File: src/rtl/ppi_pkg.sv
// ppi_pkg: shared constants and types for the ppi_hs parallel port block.
// Holds register addresses, the control-word layout, the reset mode value,
// the port C handshake bit positions and small decode helpers.
package ppi_pkg;

    // Host register addresses
    localparam logic [1:0] ADDR_PA   = 2'd0;
    localparam logic [1:0] ADDR_PB   = 2'd1;
    localparam logic [1:0] ADDR_PC   = 2'd2;
    localparam logic [1:0] ADDR_CTRL = 2'd3;

    // Mode register value after reset: all ports input, both groups mode 0
    localparam logic [7:0] RST_MODE_DEF = 8'h9B;

    // Control word: bit 7 selects mode set (1) or port C bit set/reset (0)
    localparam int unsigned CW_SEL_BIT = 7;

    // Port C handshake bit positions
    localparam int unsigned PC_INTR_B = 0;  // group B INTR
    localparam int unsigned PC_HS_B   = 1;  // group B IBF / OBF_n
    localparam int unsigned PC_STB_B  = 2;  // group B STB_n / ACK_n
    localparam int unsigned PC_INTR_A = 3;  // group A INTR
    localparam int unsigned PC_STB_A  = 4;  // group A STB_n (input)
    localparam int unsigned PC_IBF_A  = 5;  // group A IBF (input)
    localparam int unsigned PC_ACK_A  = 6;  // group A ACK_n (output)
    localparam int unsigned PC_OBF_A  = 7;  // group A OBF_n (output)

    // Mode-set control word; a direction bit of 1 means input
    typedef struct packed {
        logic       sel;     // always 1 for a mode set
        logic [1:0] a_mode;  // 00 = mode 0, anything else = mode 1
        logic       pa_in;
        logic       pch_in;  // PC[7:4]
        logic       b_mode;
        logic       pb_in;
        logic       pcl_in;  // PC[3:0]
    } mode_word_t;

    // Group A handshake mode decode
    function automatic logic grp_a_mode1(input mode_word_t m);
        return |m.a_mode;
    endfunction

    // Bit set/reset: port C bit index carried in cw[3:1]
    function automatic logic [2:0] bsr_bit_idx(input logic [7:0] cw);
        return cw[3:1];
    endfunction

endpackage

File: src/rtl/ppi_hs_if.sv
// ppi_hs_if: host bus of the ppi_hs block.
//   cs_n, rd_n, wr_n : active-low chip select / read / write strobes
//   a                : register select (PA, PB, PC, control)
//   din              : host write data
//   dout, dout_oe    : registered read data and bus drive enable
interface ppi_hs_if #(
    parameter int unsigned W = 8
);
    logic         cs_n;
    logic         rd_n;
    logic         wr_n;
    logic [1:0]   a;
    logic [W-1:0] din;
    logic [W-1:0] dout;
    logic         dout_oe;

    // Host side
    modport master (
        output cs_n, rd_n, wr_n, a, din,
        input  dout, dout_oe
    );

    // Peripheral side
    modport slave (
        input  cs_n, rd_n, wr_n, a, din,
        output dout, dout_oe
    );
endinterface

File: src/rtl/ppi_hs_chan.sv
// ppi_hs_chan: one handshake channel (port A or port B group).
// Owns the port data latch, INTE, IBF, OBF_n and INTR, and edge-detects the
// STB_n / ACK_n pin. In mode 0 it is just the port output latch.
//   clk, reset     : clock and synchronous active-high reset
//   mode1, dir_in  : group in handshake mode; port is an input
//   clr            : mode set, abandons any handshake
//   port_wr        : host write event to this port, data on wr_data
//   rd_start       : host read start on this port
//   rd_end         : host read end on this port
//   hs_in_n        : STB_n (input) or ACK_n (output) pin
//   inte_wr        : bit set/reset aimed at this channel's INTE
//   inte_val       : value written to INTE
//   port_in        : port pin inputs
//   latch          : data latch (drives the port pins)
//   ibf, obf_n     : buffer-full flags
//   intr, inte     : interrupt request and enable
module ppi_hs_chan
    import ppi_pkg::*;
#(
    parameter int unsigned W = 8
) (
    input  logic         clk,
    input  logic         reset,
    input  logic         mode1,
    input  logic         dir_in,
    input  logic         clr,
    input  logic         port_wr,
    input  logic [W-1:0] wr_data,
    input  logic         rd_start,
    input  logic         rd_end,
    input  logic         hs_in_n,
    input  logic         inte_wr,
    input  logic         inte_val,
    input  logic [W-1:0] port_in,
    output logic [W-1:0] latch,
    output logic         ibf,
    output logic         obf_n,
    output logic         intr,
    output logic         inte
);

    logic hs_q;
    logic hs_fall;
    logic hs_rise;
    logic in_hs;
    logic out_hs;

    // Strobe / acknowledge edge detection
    assign hs_fall = hs_q & ~hs_in_n;
    assign hs_rise = ~hs_q & hs_in_n;
    assign in_hs   = mode1 & dir_in;
    assign out_hs  = mode1 & ~dir_in;

    // Channel state; set events are tested before clear events
    always_ff @(posedge clk) begin
        if (reset) begin
            hs_q  <= 1'b1;
            latch <= '0;
            ibf   <= 1'b0;
            obf_n <= 1'b1;
            intr  <= 1'b0;
            inte  <= 1'b0;
        end else begin
            hs_q <= hs_in_n;
            if (clr) begin
                latch <= '0;
                ibf   <= 1'b0;
                obf_n <= 1'b1;
                intr  <= 1'b0;
                inte  <= 1'b0;
            end else begin
                if (inte_wr) begin
                    inte <= inte_val;
                end
                if (in_hs) begin
                    // A new strobe overwrites the latch even if IBF is still set
                    if (hs_fall) begin
                        latch <= port_in;
                    end
                    if (hs_fall) begin
                        ibf <= 1'b1;
                    end else if (rd_end) begin
                        ibf <= 1'b0;
                    end
                    if (hs_rise) begin
                        intr <= inte;
                    end else if (rd_start) begin
                        intr <= 1'b0;
                    end
                end else if (out_hs) begin
                    if (port_wr) begin
                        latch <= wr_data;
                    end
                    if (port_wr) begin
                        obf_n <= 1'b0;
                    end else if (hs_fall) begin
                        obf_n <= 1'b1;
                    end
                    if (hs_rise) begin
                        intr <= inte;
                    end else if (port_wr) begin
                        intr <= 1'b0;
                    end
                end else begin
                    if (port_wr) begin
                        latch <= wr_data;
                    end
                end
            end
        end
    end

endmodule

File: src/rtl/ppi_hs.sv
// ppi_hs: parallel port with two W-bit ports (A, B) and an 8-bit port C.
// Mode 0 is plain registered I/O; mode 1 adds a strobed handshake per group
// with interrupt requests; port C supports single-bit set/reset.
//   clk, reset         : clock and synchronous active-high reset
//   bus                : host bus (ppi_hs_if.slave)
//   pa_in/pa_out/pa_oe : port A pins, single drive enable
//   pb_in/pb_out/pb_oe : port B pins, single drive enable
//   pc_in/pc_out/pc_oe : port C pins, per-bit drive enable
//   intr_a, intr_b     : group interrupt requests
module ppi_hs
    import ppi_pkg::*;
#(
    parameter int unsigned W        = 8,
    parameter logic [7:0]  RST_MODE = RST_MODE_DEF
) (
    input  logic         clk,
    input  logic         reset,
    ppi_hs_if.slave      bus,
    input  logic [W-1:0] pa_in,
    output logic [W-1:0] pa_out,
    output logic         pa_oe,
    input  logic [W-1:0] pb_in,
    output logic [W-1:0] pb_out,
    output logic         pb_oe,
    input  logic [7:0]   pc_in,
    output logic [7:0]   pc_out,
    output logic [7:0]   pc_oe,
    output logic         intr_a,
    output logic         intr_b
);

    mode_word_t   mode_q;
    logic         wr_q;
    logic         rd_q;
    logic         cs_n_q;
    logic [1:0]   rd_addr_q;
    logic [7:0]   pc_latch;

    logic         wr_ev;
    logic         rd_start;
    logic         rd_end;
    logic [7:0]   cw;
    logic         ctrl_wr;
    logic         mode_set;
    logic         bsr_wr;
    logic [2:0]   bsr_idx;
    logic         bsr_val;
    logic         a_m1;
    logic         b_m1;
    logic         inte_wr_a;
    logic         inte_wr_b;
    logic         pc_bit_wr;
    logic         pc_wr;
    logic         hs_a_n;

    logic         ibf_a;
    logic         obf_n_a;
    logic         inte_a;
    logic         ibf_b;
    logic         obf_n_b;
    logic         inte_b;

    logic [7:0]   pc_out_c;
    logic [7:0]   pc_oe_c;
    logic [7:0]   pc_rd_c;
    logic [W-1:0] rd_data_c;

    // Host strobe edge detection: one event per strobe
    assign wr_ev    = ~bus.cs_n & ~bus.wr_n & wr_q;
    assign rd_start = ~bus.cs_n & ~bus.rd_n & rd_q;
    assign rd_end   = bus.rd_n & ~rd_q & ~cs_n_q;

    // Control word decode
    assign cw       = bus.din[7:0];
    assign ctrl_wr  = wr_ev & (bus.a == ADDR_CTRL);
    assign mode_set = ctrl_wr & cw[CW_SEL_BIT];
    assign bsr_wr   = ctrl_wr & ~cw[CW_SEL_BIT];
    assign bsr_idx  = bsr_bit_idx(cw);
    assign bsr_val  = cw[0];
    assign a_m1     = grp_a_mode1(mode_q);
    assign b_m1     = mode_q.b_mode;

    // In mode 1 the STB/ACK bit set/reset targets INTE, not the PC latch
    assign inte_wr_a = bsr_wr & a_m1 &
                       ((mode_q.pa_in  & (bsr_idx == 3'(PC_STB_A))) |
                        (~mode_q.pa_in & (bsr_idx == 3'(PC_ACK_A))));
    assign inte_wr_b = bsr_wr & b_m1 & (bsr_idx == 3'(PC_STB_B));
    assign pc_bit_wr = bsr_wr & ~inte_wr_a & ~inte_wr_b;
    assign pc_wr     = wr_ev & (bus.a == ADDR_PC);

    // Group A handshake input depends on its direction
    assign hs_a_n = mode_q.pa_in ? pc_in[PC_STB_A] : pc_in[PC_ACK_A];

    ppi_hs_chan #(.W(W)) u_chan_a (
        .clk      (clk),
        .reset    (reset),
        .mode1    (a_m1),
        .dir_in   (mode_q.pa_in),
        .clr      (mode_set),
        .port_wr  (wr_ev & (bus.a == ADDR_PA)),
        .wr_data  (bus.din),
        .rd_start (rd_start & (bus.a == ADDR_PA)),
        .rd_end   (rd_end & (rd_addr_q == ADDR_PA)),
        .hs_in_n  (hs_a_n),
        .inte_wr  (inte_wr_a),
        .inte_val (bsr_val),
        .port_in  (pa_in),
        .latch    (pa_out),
        .ibf      (ibf_a),
        .obf_n    (obf_n_a),
        .intr     (intr_a),
        .inte     (inte_a)
    );

    ppi_hs_chan #(.W(W)) u_chan_b (
        .clk      (clk),
        .reset    (reset),
        .mode1    (b_m1),
        .dir_in   (mode_q.pb_in),
        .clr      (mode_set),
        .port_wr  (wr_ev & (bus.a == ADDR_PB)),
        .wr_data  (bus.din),
        .rd_start (rd_start & (bus.a == ADDR_PB)),
        .rd_end   (rd_end & (rd_addr_q == ADDR_PB)),
        .hs_in_n  (pc_in[PC_STB_B]),
        .inte_wr  (inte_wr_b),
        .inte_val (bsr_val),
        .port_in  (pb_in),
        .latch    (pb_out),
        .ibf      (ibf_b),
        .obf_n    (obf_n_b),
        .intr     (intr_b),
        .inte     (inte_b)
    );

    // Port C pin view and host read view with handshake overlays
    always_comb begin
        pc_oe_c  = {{4{~mode_q.pch_in}}, {4{~mode_q.pcl_in}}};
        pc_out_c = pc_latch;
        if (a_m1) begin
            pc_oe_c[PC_INTR_A]  = 1'b1;
            pc_out_c[PC_INTR_A] = intr_a;
            if (mode_q.pa_in) begin
                pc_oe_c[PC_STB_A]  = 1'b0;
                pc_oe_c[PC_IBF_A]  = 1'b1;
                pc_out_c[PC_IBF_A] = ibf_a;
            end else begin
                pc_oe_c[PC_ACK_A]  = 1'b0;
                pc_oe_c[PC_OBF_A]  = 1'b1;
                pc_out_c[PC_OBF_A] = obf_n_a;
            end
        end
        if (b_m1) begin
            pc_oe_c[PC_INTR_B]  = 1'b1;
            pc_out_c[PC_INTR_B] = intr_b;
            pc_oe_c[PC_STB_B]   = 1'b0;
            pc_oe_c[PC_HS_B]    = 1'b1;
            pc_out_c[PC_HS_B]   = mode_q.pb_in ? ibf_b : obf_n_b;
        end
        // Output bits read back their driven value, input bits the pins
        pc_rd_c = (pc_out_c & pc_oe_c) | (pc_in & ~pc_oe_c);
        if (a_m1) begin
            if (mode_q.pa_in) begin
                pc_rd_c[PC_STB_A] = inte_a;
            end else begin
                pc_rd_c[PC_ACK_A] = inte_a;
            end
        end
        if (b_m1) begin
            pc_rd_c[PC_STB_B] = inte_b;
        end
    end

    // Host read mux; mode 1 ports always return their latch
    always_comb begin
        rd_data_c = '0;
        case (bus.a)
            ADDR_PA: rd_data_c = (a_m1 | ~mode_q.pa_in) ? pa_out : pa_in;
            ADDR_PB: rd_data_c = (b_m1 | ~mode_q.pb_in) ? pb_out : pb_in;
            ADDR_PC: rd_data_c = W'(pc_rd_c);
            default: rd_data_c = W'(mode_q);
        endcase
    end

    // Strobe history and host read path
    always_ff @(posedge clk) begin
        if (reset) begin
            wr_q        <= 1'b1;
            rd_q        <= 1'b1;
            cs_n_q      <= 1'b1;
            rd_addr_q   <= ADDR_PA;
            bus.dout    <= '0;
            bus.dout_oe <= 1'b0;
        end else begin
            wr_q        <= bus.wr_n;
            rd_q        <= bus.rd_n;
            cs_n_q      <= bus.cs_n;
            bus.dout_oe <= ~bus.cs_n & ~bus.rd_n;
            if (rd_start) begin
                bus.dout  <= rd_data_c;
                rd_addr_q <= bus.a;
            end
        end
    end

    // Mode register and port C latch
    always_ff @(posedge clk) begin
        if (reset) begin
            mode_q   <= mode_word_t'(RST_MODE);
            pc_latch <= '0;
        end else if (mode_set) begin
            mode_q   <= mode_word_t'(cw);
            pc_latch <= '0;
        end else if (pc_wr) begin
            pc_latch <= cw;
        end else if (pc_bit_wr) begin
            pc_latch[bsr_idx] <= bsr_val;
        end
    end

    // Registered pin drive enables and port C outputs
    always_ff @(posedge clk) begin
        if (reset) begin
            pa_oe  <= 1'b0;
            pb_oe  <= 1'b0;
            pc_out <= '0;
            pc_oe  <= '0;
        end else begin
            pa_oe  <= ~mode_q.pa_in;
            pb_oe  <= ~mode_q.pb_in;
            pc_out <= pc_out_c;
            pc_oe  <= pc_oe_c;
        end
    end

endmodule

File: src/flat_wrapper.sv
// flat-port wrapper written by rule: the top's interface ports become plain ports
module ppi_hs_flat import ppi_pkg::*;
#(
    parameter int unsigned W        = 8,
    parameter logic [7:0]  RST_MODE = RST_MODE_DEF
)
  (clk, reset, pa_in, pa_out, pa_oe, pb_in, pb_out, pb_oe, pc_in, pc_out, pc_oe, intr_a, intr_b, bus_cs_n, bus_rd_n, bus_wr_n, bus_a, bus_din, bus_dout, bus_dout_oe);
  ppi_hs_if #(.W(W)) bus_i ();
  input  logic clk;
  input  logic reset;
  input  logic [W-1:0] pa_in;
  output logic [W-1:0] pa_out;
  output logic pa_oe;
  input  logic [W-1:0] pb_in;
  output logic [W-1:0] pb_out;
  output logic pb_oe;
  input  logic [7:0] pc_in;
  output logic [7:0] pc_out;
  output logic [7:0] pc_oe;
  output logic intr_a;
  output logic intr_b;
  input wire logic [$bits(bus_i.cs_n)-1:0] bus_cs_n;
  input wire logic [$bits(bus_i.rd_n)-1:0] bus_rd_n;
  input wire logic [$bits(bus_i.wr_n)-1:0] bus_wr_n;
  input wire logic [$bits(bus_i.a)-1:0] bus_a;
  input wire logic [$bits(bus_i.din)-1:0] bus_din;
  output wire logic [$bits(bus_i.dout)-1:0] bus_dout;
  output wire logic [$bits(bus_i.dout_oe)-1:0] bus_dout_oe;
  assign bus_i.cs_n = bus_cs_n;
  assign bus_i.rd_n = bus_rd_n;
  assign bus_i.wr_n = bus_wr_n;
  assign bus_i.a = bus_a;
  assign bus_i.din = bus_din;
  assign bus_dout = bus_i.dout;
  assign bus_dout_oe = bus_i.dout_oe;
  ppi_hs #(.W(W), .RST_MODE(RST_MODE)) u_core (.clk(clk), .reset(reset), .bus(bus_i), .pa_in(pa_in), .pa_out(pa_out), .pa_oe(pa_oe), .pb_in(pb_in), .pb_out(pb_out), .pb_oe(pb_oe), .pc_in(pc_in), .pc_out(pc_out), .pc_oe(pc_oe), .intr_a(intr_a), .intr_b(intr_b));
endmodule
File: config.mk
export PLATFORM = ihp-sg13g2
export DESIGN_NAME = ppi_hs_flat
export DESIGN_NICKNAME = d
export VERILOG_FILES = /design/src/rtl/ppi_pkg.sv /design/src/rtl/ppi_hs_if.sv /design/src/rtl/ppi_hs_chan.sv /design/src/rtl/ppi_hs.sv /design/src/flat_wrapper.sv
export SDC_FILE = /design/constraint.sdc
export NUM_CORES = 1
export LEC_CHECK = 0
export ABC_AREA = 1
export BUFFER_PORTS_ARGS = -buffer_cell sg13g2_buf_4
export CAP_MARGIN = 15
export CORE_UTILIZATION = 55
export DETAILED_ROUTE_END_ITERATION = 7
export HOLD_SLACK_MARGIN = 0.1
export PLACE_DENSITY = 0.81
export RECOVER_POWER = 100
export SETUP_SLACK_MARGIN = 0.4
export SLEW_MARGIN = 5
export SYNTH_ARGS = -nofsm -noshare
export SYNTH_HDL_FRONTEND = slang
export SYNTH_SLANG_ARGS = --single-unit
File: constraint.sdc
create_clock -name clk -period 1.9 [get_ports clk]
set_input_delay 0 -clock clk [delete_from_list [all_inputs] [get_ports clk]]
set_output_delay 0 -clock clk [all_outputs]
set_load 0.02 [all_outputs]
==> results of run 1 <==
## worst reg2reg max path: cells and delay by family, from the launching register on
kind                   cells  stage delay, ns
flip-flops                 1            0.27
AO/OA/AOI/OAI              2            0.17
AND/OR/NAND/NOR            1            0.20
buffers and inverters      4            0.80
## through the flow
step | power, mW | area (sq um) | setup WS [ns]
2_1_floorplan | 2.31 | 7850 | 0.877
3_3_place_gp | 2.44 | 8970 | 0.481
3_5_place_dp | 2.45 | 8970 | 0.301
4_1_cts | 3.58 | 10200 | 0.427
5_1_grt | 3.67 | 9900 | 0.210
6_report | 3.55 | 9900 | 0.319
## registers in the layout (all words and copies together), names as in the netlist, 2 cells and up
register / flops
u_core.pc_latch: 8
u_core.rd_addr_q: 2
u_core.bus.dout: 8
u_core.pc_oe: 7
u_core.u_chan_b.latch: 8
u_core.pc_out: 8
u_core.u_chan_a.latch: 8
u_core.mode_q: 7
## area by class of cell
| class | count | area (sq um) | share of cell area, % |
|---|---|---|---|
| Clock buffer | 17 | 392 | 3.96 |
| Clock inverter | 7 | 38.1 | 0.385 |
| Sequential cell | 73 | 3580 | 36.1 |
| Inverter | 68 | 385 | 3.89 |
| Tie cell | 73 | 530 | 5.35 |
| Multi-Input combinational cell | 354 | 3050 | 30.8 |
| Timing Repair Buffer | 168 | 1930 | 19.5 |
## worst paths after layout
kind	endpoint	slack, ns	cells past startpoint
hold / removal	u_core.bus.dout[2]	0.17	7
setup / recovery	u_core.u_chan_a.latch[2]	0.32	7
setup reg to reg	u_core.u_chan_a.latch[2]	0.32	7
hold reg to reg	u_core.pc_out[6]	0.30	2
## logic make-up after synthesis
family,after synthesis,share of synthesized area [%]
compound gates,160,20.0
other cells,1,0.0991
flops,73,48.8
simple gates,193,21.6
buf+inv,98,9.19
mux,1,0.248
## cells in the mapped netlist, types with 2 or more instances
| master | number |
|---|---|
| nor3_2 | 2 |
| nor2_2 | 5 |
| buf_1 | 16 |
| buf_4 | 3 |
| inv_1 | 62 |
| buf_2 | 9 |
| nand3_1 | 29 |
| nor2b_1 | 7 |
| nand2_1 | 57 |
| dfrbpq_1 | 73 |
| nand2b_1 | 4 |
| inv_2 | 5 |
| a22oi_1 | 4 |
| nor3_1 | 20 |
| o21ai_1 | 73 |
| nand2_2 | 3 |
| nor2_1 | 56 |
| and2_1 | 7 |
| buf_8 | 2 |
| a21oi_1 | 82 |
## cells in the final DEF, fill, tap and decap left out
master / count
a21oi_1: 82
buf_1: 81
o21ai_1: 73
dfrbpq_1: 73
tiehi: 73
inv_1: 69
nor2_1: 59
nand2_1: 57
dlygate4sd3_1: 47
buf_4: 40
nand3_1: 29
nor3_1: 21
buf_8: 16
and2_1: 7
nor2b_1: 7
inv_2: 5
a22oi_1: 4
nand2b_1: 4
nand2_2: 3
nor2_2: 2
nor3_2: 1
nand3b_1: 1
mux2_1: 1
inv_4: 1
a221oi_1: 1
nor2b_2: 1
nor4_1: 1
buf_2: 1
## power by group through the flow
stage          Combinational, mW  Sequential, mW  Clock (mW)
2_1_floorplan              0.153            2.16           0
3_3_place_gp               0.294            2.15           0
3_5_place_dp               0.300            2.15           0
4_1_cts                    0.362            2.13        1.09
5_1_grt                    0.391            2.13        1.15
6_report                   0.358            2.13        1.07
## metal layers
metal	vias up	share of wire (%)	GRT usage, %
Metal1	2176	-	-
Metal2	1954	51	31.4
Metal3	236	41	16.7
Metal4	4	7.7	0.652
Metal5	-	0.13	0
## what timing repair did
action                                  in CTS  in global routing
pin swaps                                    0                  2
setup buffers                                0                  9
hold endpoints to repair                    68                  1
endpoints found under the setup margin       4                 15
resized for setup                            2                  6
hold buffers                                46                  1
==> flow_summary.yaml, run 1 <==
critical_path:
  worstPathArrival_ns: 1.78
  crit_family: "buffers and inverters"
  path_cells: "inv_2 -> nor2_1 -> buf_4 -> buf_1 -> a21oi_1 -> dlygate4sd3_1 -> a21oi_1"
  cp_common_cell: "a21oi_1"
  worst-path-buf-inv: 4
  crit_slowest_cell: "dlygate4sd3_1"
  critPathMaxFanout: 8
  startpoint_type: "register"
  r2r-start: "u_core.mode_q[4]"
  path_class: "register to register"
  cp-end-kind: "register"
  startpoint: "u_core.mode_q[4]"
  slowest_delay_ns: 0.39
  worstPathRequired_ns: 2.10
clock_network:
  cts_max_level: 4
  cts-root-buf: "buf_4"
  clock_latency_ns: 0.34
  clk_pin_slew_ns: 0.03
  cts_tree: "built"
  cts_buffer_depth: 2
  cts_num_sinks: 73
  cts_inserted_buffers: 17
place:
  gp_congestion: 0.547
  placed_cells: 680
  dp.final_hpwl_um: 14200
  io_buffer_count: 83
logic_synthesis:
  synth-seq-area-share_pct: 48.8
  yosysTopAreaCell: "dfrbpq_1"
  ys.warnings.count: 1
  yosys_most_used_dff: "dfrbpq_1"
  synth_cell_types: 27
  synth_cells: 526
  netlist.area_leader.share_pct: 48.8
  synth-seq-cells: 73
  yosys-top-cells-area: "dfrbpq_1 49%, a21oi_1 10%, o21ai_1 9.0%, nand2_1 5.6%, nor2_1 5.6%"
  syn-cell-area_sq_um: 7320
  synth_area_per_cell_sq_um: 13.9
cells_and_area:
  nets: 794
  stdcell_count: 760
  diodes: 0
  syn_to_final_growth_pct: 35.2
  drive_above_1_share_pct: 9.21
  nFillCells: 606
  post-route-util_pct: 76.1
drt:
  drc: 0
  firstDrtPassIters: 4
  routedWlPerCell_um: 25.1
  first_iter_violations: 386
  wl_metal3_um: 7820
  vias_per_cell: 5.75
  postRouteAntennaNets: 0
  metal2Wirelength_um: 9760
  num_vias: 4370
  routed-wl-metal4_um: 1470
  routed_wl_um: 19100
power:
  seqPwrFrac_pct: 59.9
  p_switching_mw: 0.642
  netSwitchingFraction_pct: 18.1
  ir_drop_uv: 7940
  clock_power_share_pct: 30.0
  comb_power_share_pct: 10.1
  p_leak_nw: 258
  p_per_area_nw_per_um2: 359
  power.internal_mw: 2.91
die:
  die_h_um: 150
  die_x_um: 150
  io-pin-count: 84
  die-area_sq_um: 22600
  row_count: 30
  tap_cells: 0
  initial_core_util_pct: 56.3
  core_sq_um: 13000
global_route:
  grt_first_pass_wirelength_um: 29100
  grt_pass1_vias: 4200
  grt_use_total_pct: 11.7
  grt-ovfl-total: 0
  grt_max_degree: 17
  antenna_found_initial: 0
timing:
  setup_violations: 0
  period_share_pct: 83.2
  timing.setup.tns_ns: 0
  fin_crit_ns: 1.58
  clock_skew_ns: 0.00816
  fanout_violations: 1
  maxSlewViolCount: 0
  max_freq_ghz: 0.633
  holdWs_ns: 0.170
  hold_viol_final: 0
  rsz0062_at_grt: "yes"
  worst_slew_pin_slew_ns: 0.359
  max-slew-margin-rel_pct: 85.7
status:
  status: "complete, but fails checks"
  violations: "fanout limit"
min_path:
  worstHoldStart: "pb_in[2]"
  hold_class: "input port to register"
run:
  maxCapViolations: 0
Note: power is estimated with default switching activity, not from simulation.
==> run 2, diff against run 1 <==
--- a/config.mk
+++ b/config.mk
@@ -5,13 +5,13 @@
 export SDC_FILE = /design/constraint.sdc
 export NUM_CORES = 1
 export LEC_CHECK = 0
-export ABC_AREA = 1
+export ABC_AREA = 0
 export BUFFER_PORTS_ARGS = -buffer_cell sg13g2_buf_4
 export CAP_MARGIN = 15
-export CORE_UTILIZATION = 55
+export CORE_UTILIZATION = 51
 export DETAILED_ROUTE_END_ITERATION = 7
 export HOLD_SLACK_MARGIN = 0.1
-export PLACE_DENSITY = 0.81
+export PLACE_DENSITY = 0.78
 export RECOVER_POWER = 100
 export SETUP_SLACK_MARGIN = 0.4
 export SLEW_MARGIN = 5
==> constraint.sdc (replaced) <==
create_clock -name clk -period 1.3 [get_ports clk]
set_input_delay 0 -clock clk [delete_from_list [all_inputs] [get_ports clk]]
set_output_delay 0 -clock clk [all_outputs]
set_load 0.02 [all_outputs]
==> run 2 against run 1 <==
Net effect:
- the run still ends with fanout limit unresolved
- setup slack got worse by 0.22 ns
- first-iteration DRC count up 23%
- total power is 52% higher
- synthesized cell count down 13%
- global-route usage is essentially flat
- synthesized area is 3.0% higher
- sequential power rose by 46%
- register-to-register slack got worse by 0.22 ns
- die area increased by 8.5%
- critical path type unchanged
- largest power group unchanged
- highest routed layer unchanged
==> flow_summary.yaml, run 2 <==
timing:
  hold_viol_final: 0
  timing.setup.tns_ns: 0
  max-slew-margin-rel_pct: 88.7
  clock_skew_ns: 0.00510
  period_share_pct: 92.0
  fin_crit_ns: 1.20
  worst_slew_pin_slew_ns: 0.284
  holdWs_ns: 0.127
  rsz0062_at_grt: "yes"
  fanout_violations: 1
  max_freq_ghz: 0.836
  maxSlewViolCount: 0
  setup_violations: 0
clock_network:
  cts-root-buf: "buf_4"
  clock_latency_ns: 0.34
  clk_pin_slew_ns: 0.04
  cts_num_sinks: 73
  cts_max_level: 4
  cts_buffer_depth: 2
  cts_tree: "built"
  cts_inserted_buffers: 17
drt:
  routedWlPerCell_um: 30.4
  num_vias: 4725
  routed_wl_um: 22800
  firstDrtPassIters: 5
  vias_per_cell: 6.30
  postRouteAntennaNets: 0
  drc: 0
  first_iter_violations: 476
critical_path:
  cp-endpoint: "u_core.pc_latch[3]"
  r2r-start: "u_core.wr_q"
  cp-end-kind: "register"
  reg2reg_to: "u_core.pc_latch[3]"
  reg2reg_depth: 6
  path_class: "register to register"
  r2r_slack_ns: 0.10
  worstPathArrival_ns: 1.42
  startpoint: "u_core.wr_q"
  worstPathRequired_ns: 1.53
  startpoint_type: "register"
  critPathMaxFanout: 7
logic_synthesis:
  ys.warnings.count: 1
  netlist.area_leader.share_pct: 47.4
  synth_area_per_cell_sq_um: 16.5
  yosys-top-cells-area: "dfrbpq_1 47%, mux2_1 9.9%, nor2_1 5.7%, a21oi_1 4.7%, nor3_1 4.4%"
  yosys_most_used_dff: "dfrbpq_1"
  yosysTopAreaCell: "dfrbpq_1"
  synth-seq-area-share_pct: 47.4
  syn-cell-area_sq_um: 7550
  synth-seq-cells: 73
  synth_cells: 456
  synth_common_cells: "73 x dfrbpq_1, 59 x nor2_1, 41 x mux2_1"
  synth_cell_types: 37
  synth_most_common_cell: "dfrbpq_1"
cells_and_area:
  design_area_sq_um: 11000
  drive_above_1_share_pct: 21.7
  nFillCells: 545
  nets: 776
  final_cell_mix: "120 x buf_1, 73 x tiehi, 72 x dfrbpq_1, 45 x dlygate4sd3_1, 39 x mux2_1"
  diodes: 0
  stdcell_count: 750
  syn_to_final_growth_pct: 45.7
  layout_commonest_cell: "buf_1"
place:
  gp_congestion: 0.532
  dp.final_hpwl_um: 14100
  placed_cells: 623
  io_buffer_count: 83
  place_area_sq_um: 9230
power:
  p_per_area_nw_per_um2: 490
  seqPwrFrac_pct: 57.6
  p_leak_nw: 297
  netSwitchingFraction_pct: 18.8
  power.internal_mw: 4.38
  ir_drop_uv: 10600
  clock_power_share_pct: 31.1
  p_switching_mw: 1.01
  comb_power_share_pct: 11.4
min_path:
  hold_depth: 6
  hold_class: "input port to register"
die:
  die_x_um: 157
  die_h_um: 157
  tap_cells: 0
  core_sq_um: 14200
  die-area_sq_um: 24500
  io-pin-count: 84
  row_count: 31
  initial_core_util_pct: 53.2
run:
  maxCapViolations: 0
global_route:
  grt-ovfl-total: 0
  grt_use_total_pct: 11.8
  antenna_found_initial: 0
  grt_max_degree: 17
  grt_first_pass_wirelength_um: 32100
  grt_pass1_vias: 4493
status:
  status: "complete, but fails checks"
  violations: "fanout limit"
-- run 2: worst min-delay path by stage --
| stage | from | end | slack (ns) |
|---|---|---|---|
| final | bus_din[3] | u_core.pc_latch[7] | 0.13 |
| after CTS | reset | u_core.pc_out[7] | 0.10 |
| after global placement | bus_cs_n | u_core.bus.dout_oe | 0.15 |
| after global routing | bus_a[1] | u_core.u_chan_a.obf_n | 0.13 |
| after floorplan | bus_wr_n | u_core.wr_q | 0.11 |
| after detailed placement | bus_cs_n | u_core.bus.dout_oe | 0.15 |
-- run 2: stage by stage --
stage	worst slack (ns)	util (%)	total power [mW]
floorplan	0.284	-	3.41
global placement	0.140	65.1	3.58
detailed placement	0.0774	65.1	3.58
CTS	0.234	78.5	5.38
global route	0.0649	77.5	5.54
finish	0.104	77.5	5.39
-- run 2: area by class of cell --
type                       count  area, sq um  share of cell area (%)
inverter                      14         83.5                   0.759
clock inverter                 7         38.1                   0.347
clock buffer                  25          450                    4.09
sequential                    73         3580                    32.6
multi-input combinational    331         3700                    33.6
timing repair buffer         227         2620                    23.8
tie                           73          530                    4.82
-- run 2: critical path, stage by stage, from the launching register on --
cell and delay, ns:
dfrbpq_1 0.22, nor2b_2 0.19, and4_1 0.28, nor2_1 0.10, buf_1 0.16, o21ai_1 0.08
nor2_2 0.05
-- run 2: layer usage --
layer	global-route usage (%)	wire length, um	vias up
Metal4	1.10	2700	21
Metal3	17.6	9260	384
Metal5	0	137	-
Metal2	29.8	10700	2181
Metal1	-	-	2139
-- run 2: kinds of logic after synthesis --
| family | Yosys count | synth area share, % |
|---|---|---|
| multiplexers | 41 | 9.86 |
| buffers and inverters | 51 | 7.45 |
| AO/OA/AOI/OAI | 80 | 10.5 |
| XOR/XNOR | 1 | 0.192 |
| flip-flops | 73 | 47.4 |
| other | 1 | 0.0962 |
| AND/OR/NAND/NOR | 209 | 24.5 |
-- run 2: power groups by stage --
stage | Clock (mW) | Sequential [mW] | Combinational (mW)
global route | 1.78 | 3.10 | 0.654
CTS | 1.69 | 3.10 | 0.589
global placement | 0 | 3.13 | 0.447
detailed placement | 0 | 3.13 | 0.453
finish | 1.67 | 3.10 | 0.614
floorplan | 0 | 3.14 | 0.264
-- run 2: repair_timing --
item,4_1_cts,5_1_grt
pin swaps,53,35
setup endpoints to repair,51,55
hold buffers,45,1
setup buffers,35,14
hold endpoints to repair,60,2
resized for setup,85,52
==> run 3, diff against run 2 <==
==> constraint.sdc (replaced) <==
create_clock -name clk -period 1.1 [get_ports clk]
set_input_delay 0 -clock clk [delete_from_list [all_inputs] [get_ports clk]]
set_output_delay 0 -clock clk [all_outputs]
set_load 0.02 [all_outputs]
==> run 3 against run 2 <==
Net effect:
- the run ends with hold timing, fanout limit, setup timing unresolved
- non-clock buffer count down 5
- global-route usage down 0.37 points
- sequential share of layout area down 1.3 points
- sequential power up 19%
- critical endpoint is now u_core.u_chan_b.latch[3]
==> flow_summary.yaml, run 3 (synthesis results as in run 2) <==
status:
  status: "complete, but fails checks"
  violations: "hold timing, fanout limit, setup timing"
clock_network:
  clock_latency_ns: 0.35
  cts-root-buf: "buf_4"
  cts_inserted_buffers: 17
  clk_pin_slew_ns: 0.04
  cts_num_sinks: 73
  cts_tree: "built"
  cts_buffer_depth: 2
  cts_max_level: 4
cells_and_area:
  nets: 771
  diodes: 0
  post-route-util_pct: 81.8
  syn_to_final_growth_pct: 53.7
  drive_above_1_share_pct: 37.3
  layout_commonest_cell: "buf_4"
  final_cell_mix: "86 x buf_4, 73 x tiehi, 66 x buf_1, 46 x dfrbpq_1, 41 x mux2_1"
power:
  ir_drop_uv: 10100
  p_per_area_nw_per_um2: 557
  total_power_mw: 6.46
  p_leak_nw: 284
critical_path:
  startpoint_type: "register"
  r2r_slack_ns: -0.03
  cp-endpoint: "u_core.u_chan_b.latch[3]"
  reg2reg_depth: 7
  crit_slowest_cell: "a21o_2"
  worstPathRequired_ns: 1.30
  cp-end-kind: "register"
  slowest_delay_ns: 0.24
  reg2reg_to: "u_core.u_chan_b.latch[3]"
  crit_family: "simple AND/OR/NAND/NOR gates"
  worstPathArrival_ns: 1.33
  critPathMaxFanout: 8
  path_cells: "buf_1 -> nand2b_2 -> buf_1 -> nor3_2 -> a21o_2 -> nor2_2 -> nor3_2"
  path_class: "register to register"
  path_depth: 7
  r2r-start: "u_core.wr_q"
  worst-path-buf-inv: 2
  startpoint: "u_core.wr_q"
die:
  tap_cells: 0
  io-pin-count: 84
  die-area_sq_um: 24500
  initial_core_util_pct: 53.2
  die_x_um: 157
  core_sq_um: 14200
  die_h_um: 157
  row_count: 31
timing:
  worst_slack_ns: -0.0296
  fanout_violations: 1
  max-slew-margin-rel_pct: 90.6
  holdWs_ns: -0.0521
  rsz0062_at_grt: "yes"
  max_freq_ghz: 0.885
  worst_slew_pin_slew_ns: 0.236
  hold_viol_final: 1
  clock_skew_ns: 0.0170
  setup_violations: 6
  maxSlewViolCount: 0
  fin_crit_ns: 1.13
  period_share_pct: 103
global_route:
  gr-max-usage-layer: "Metal2"
  use_metal4_pct: 0.670
  use_metal3_pct: 16.6
  use_metal2_pct: 29.8
  grt_max_degree: 17
  grt_first_pass_wirelength_um: 30700
  grt-ovfl-total: 0
  grt_use_total_pct: 11.4
  antenna_found_initial: 0
  grt_pass1_vias: 4232
min_path:
  hold_class: "input port to register"
drt:
  postRouteAntennaNets: 0
  routedWlPerCell_um: 30.3
  firstDrtPassIters: 5
  drc: 0
  first_iter_violations: 589
  num_vias: 4659
  vias_per_cell: 6.25
  routed_wl_um: 22600
place:
  gp_congestion: 0.522
  dp.final_hpwl_um: 14600
  io_buffer_count: 83
run:
  maxCapViolations: 0
## run 3: final cells by class
cell class,count,area (sq um)
tie,73,530
sequential,73,3630
clock inverter,7,38.1
fill,470,2570
clock buffer,25,450
inverter,14,90.7
timing repair buffer,222,3020
multi-input combinational,331,3850
## run 3: repair_timing
item / 4_1_cts / 5_1_grt
pin swaps: 21 / 25
endpoints found under the hold margin: 62 / 11
setup buffers: 17 / 24
gates resized for setup: 58 / 103
setup endpoints to repair: 62 / 82
hold buffers: 34 / 2
gates cloned: 0 / 0
## run 3: report_power, final
part	switching [mW]	total [mW]	internal [mW]
Sequential	0.0392	3.68	3.64
Combinational	0.393	0.779	0.386
Clock	0.807	2.00	1.20
Total	1.24	6.46	5.23
## run 3: through the flow
stage / TNS (ns) / worst slack [ns] / hold WS [ns] / cell area (sq um) / cells
final: -0.0955 / -0.0296 / -0.0521 / 11600 / 745
after CTS: 0 / 0.0550 / -0.147 / 10900 / 719
after global placement: 0 / 0.0567 / 0.174 / 9450 / 636
after global routing: -0.378 / -0.0629 / -0.0867 / 11600 / 745
after floorplan: 0 / 0.0843 / 0.0989 / 8390 / 528
after detailed placement: -0.00191 / -0.00191 / 0.178 / 9450 / 636
## run 3: worst min path at each step
stage | slack (ns) | cells past startpoint | end | startpoint
after floorplan | 0.1 | 2 | u_core.mode_q[5] | bus_din[5]
after global placement | 0.17 | 2 | u_core.bus.dout_oe | bus_cs_n
after detailed placement | 0.18 | 2 | u_core.bus.dout_oe | bus_cs_n
after CTS | -0.15 | 2 | u_core.wr_q | bus_wr_n
after global routing | -0.09 | 4 | u_core.pc_latch[1] | bus_a[0]
final | -0.05 | 4 | u_core.pc_latch[1] | bus_a[0]
## run 3: worst reg2reg max path, stage by stage (launching register included)
cell and delay [ns]:
dfrbpq_2 0.19, buf_1 0.09, nand2b_2 0.09, buf_1 0.10, nor3_2 0.13, a21o_2 0.24, nor2_2 0.06, nor3_2 0.10
## run 3: routing by layer
metal | up-vias | wire length, um
Metal1 | 2130 | -
Metal2 | 2148 | 11200
Metal3 | 371 | 8640
Metal4 | 10 | 2620
Metal5 | - | 91
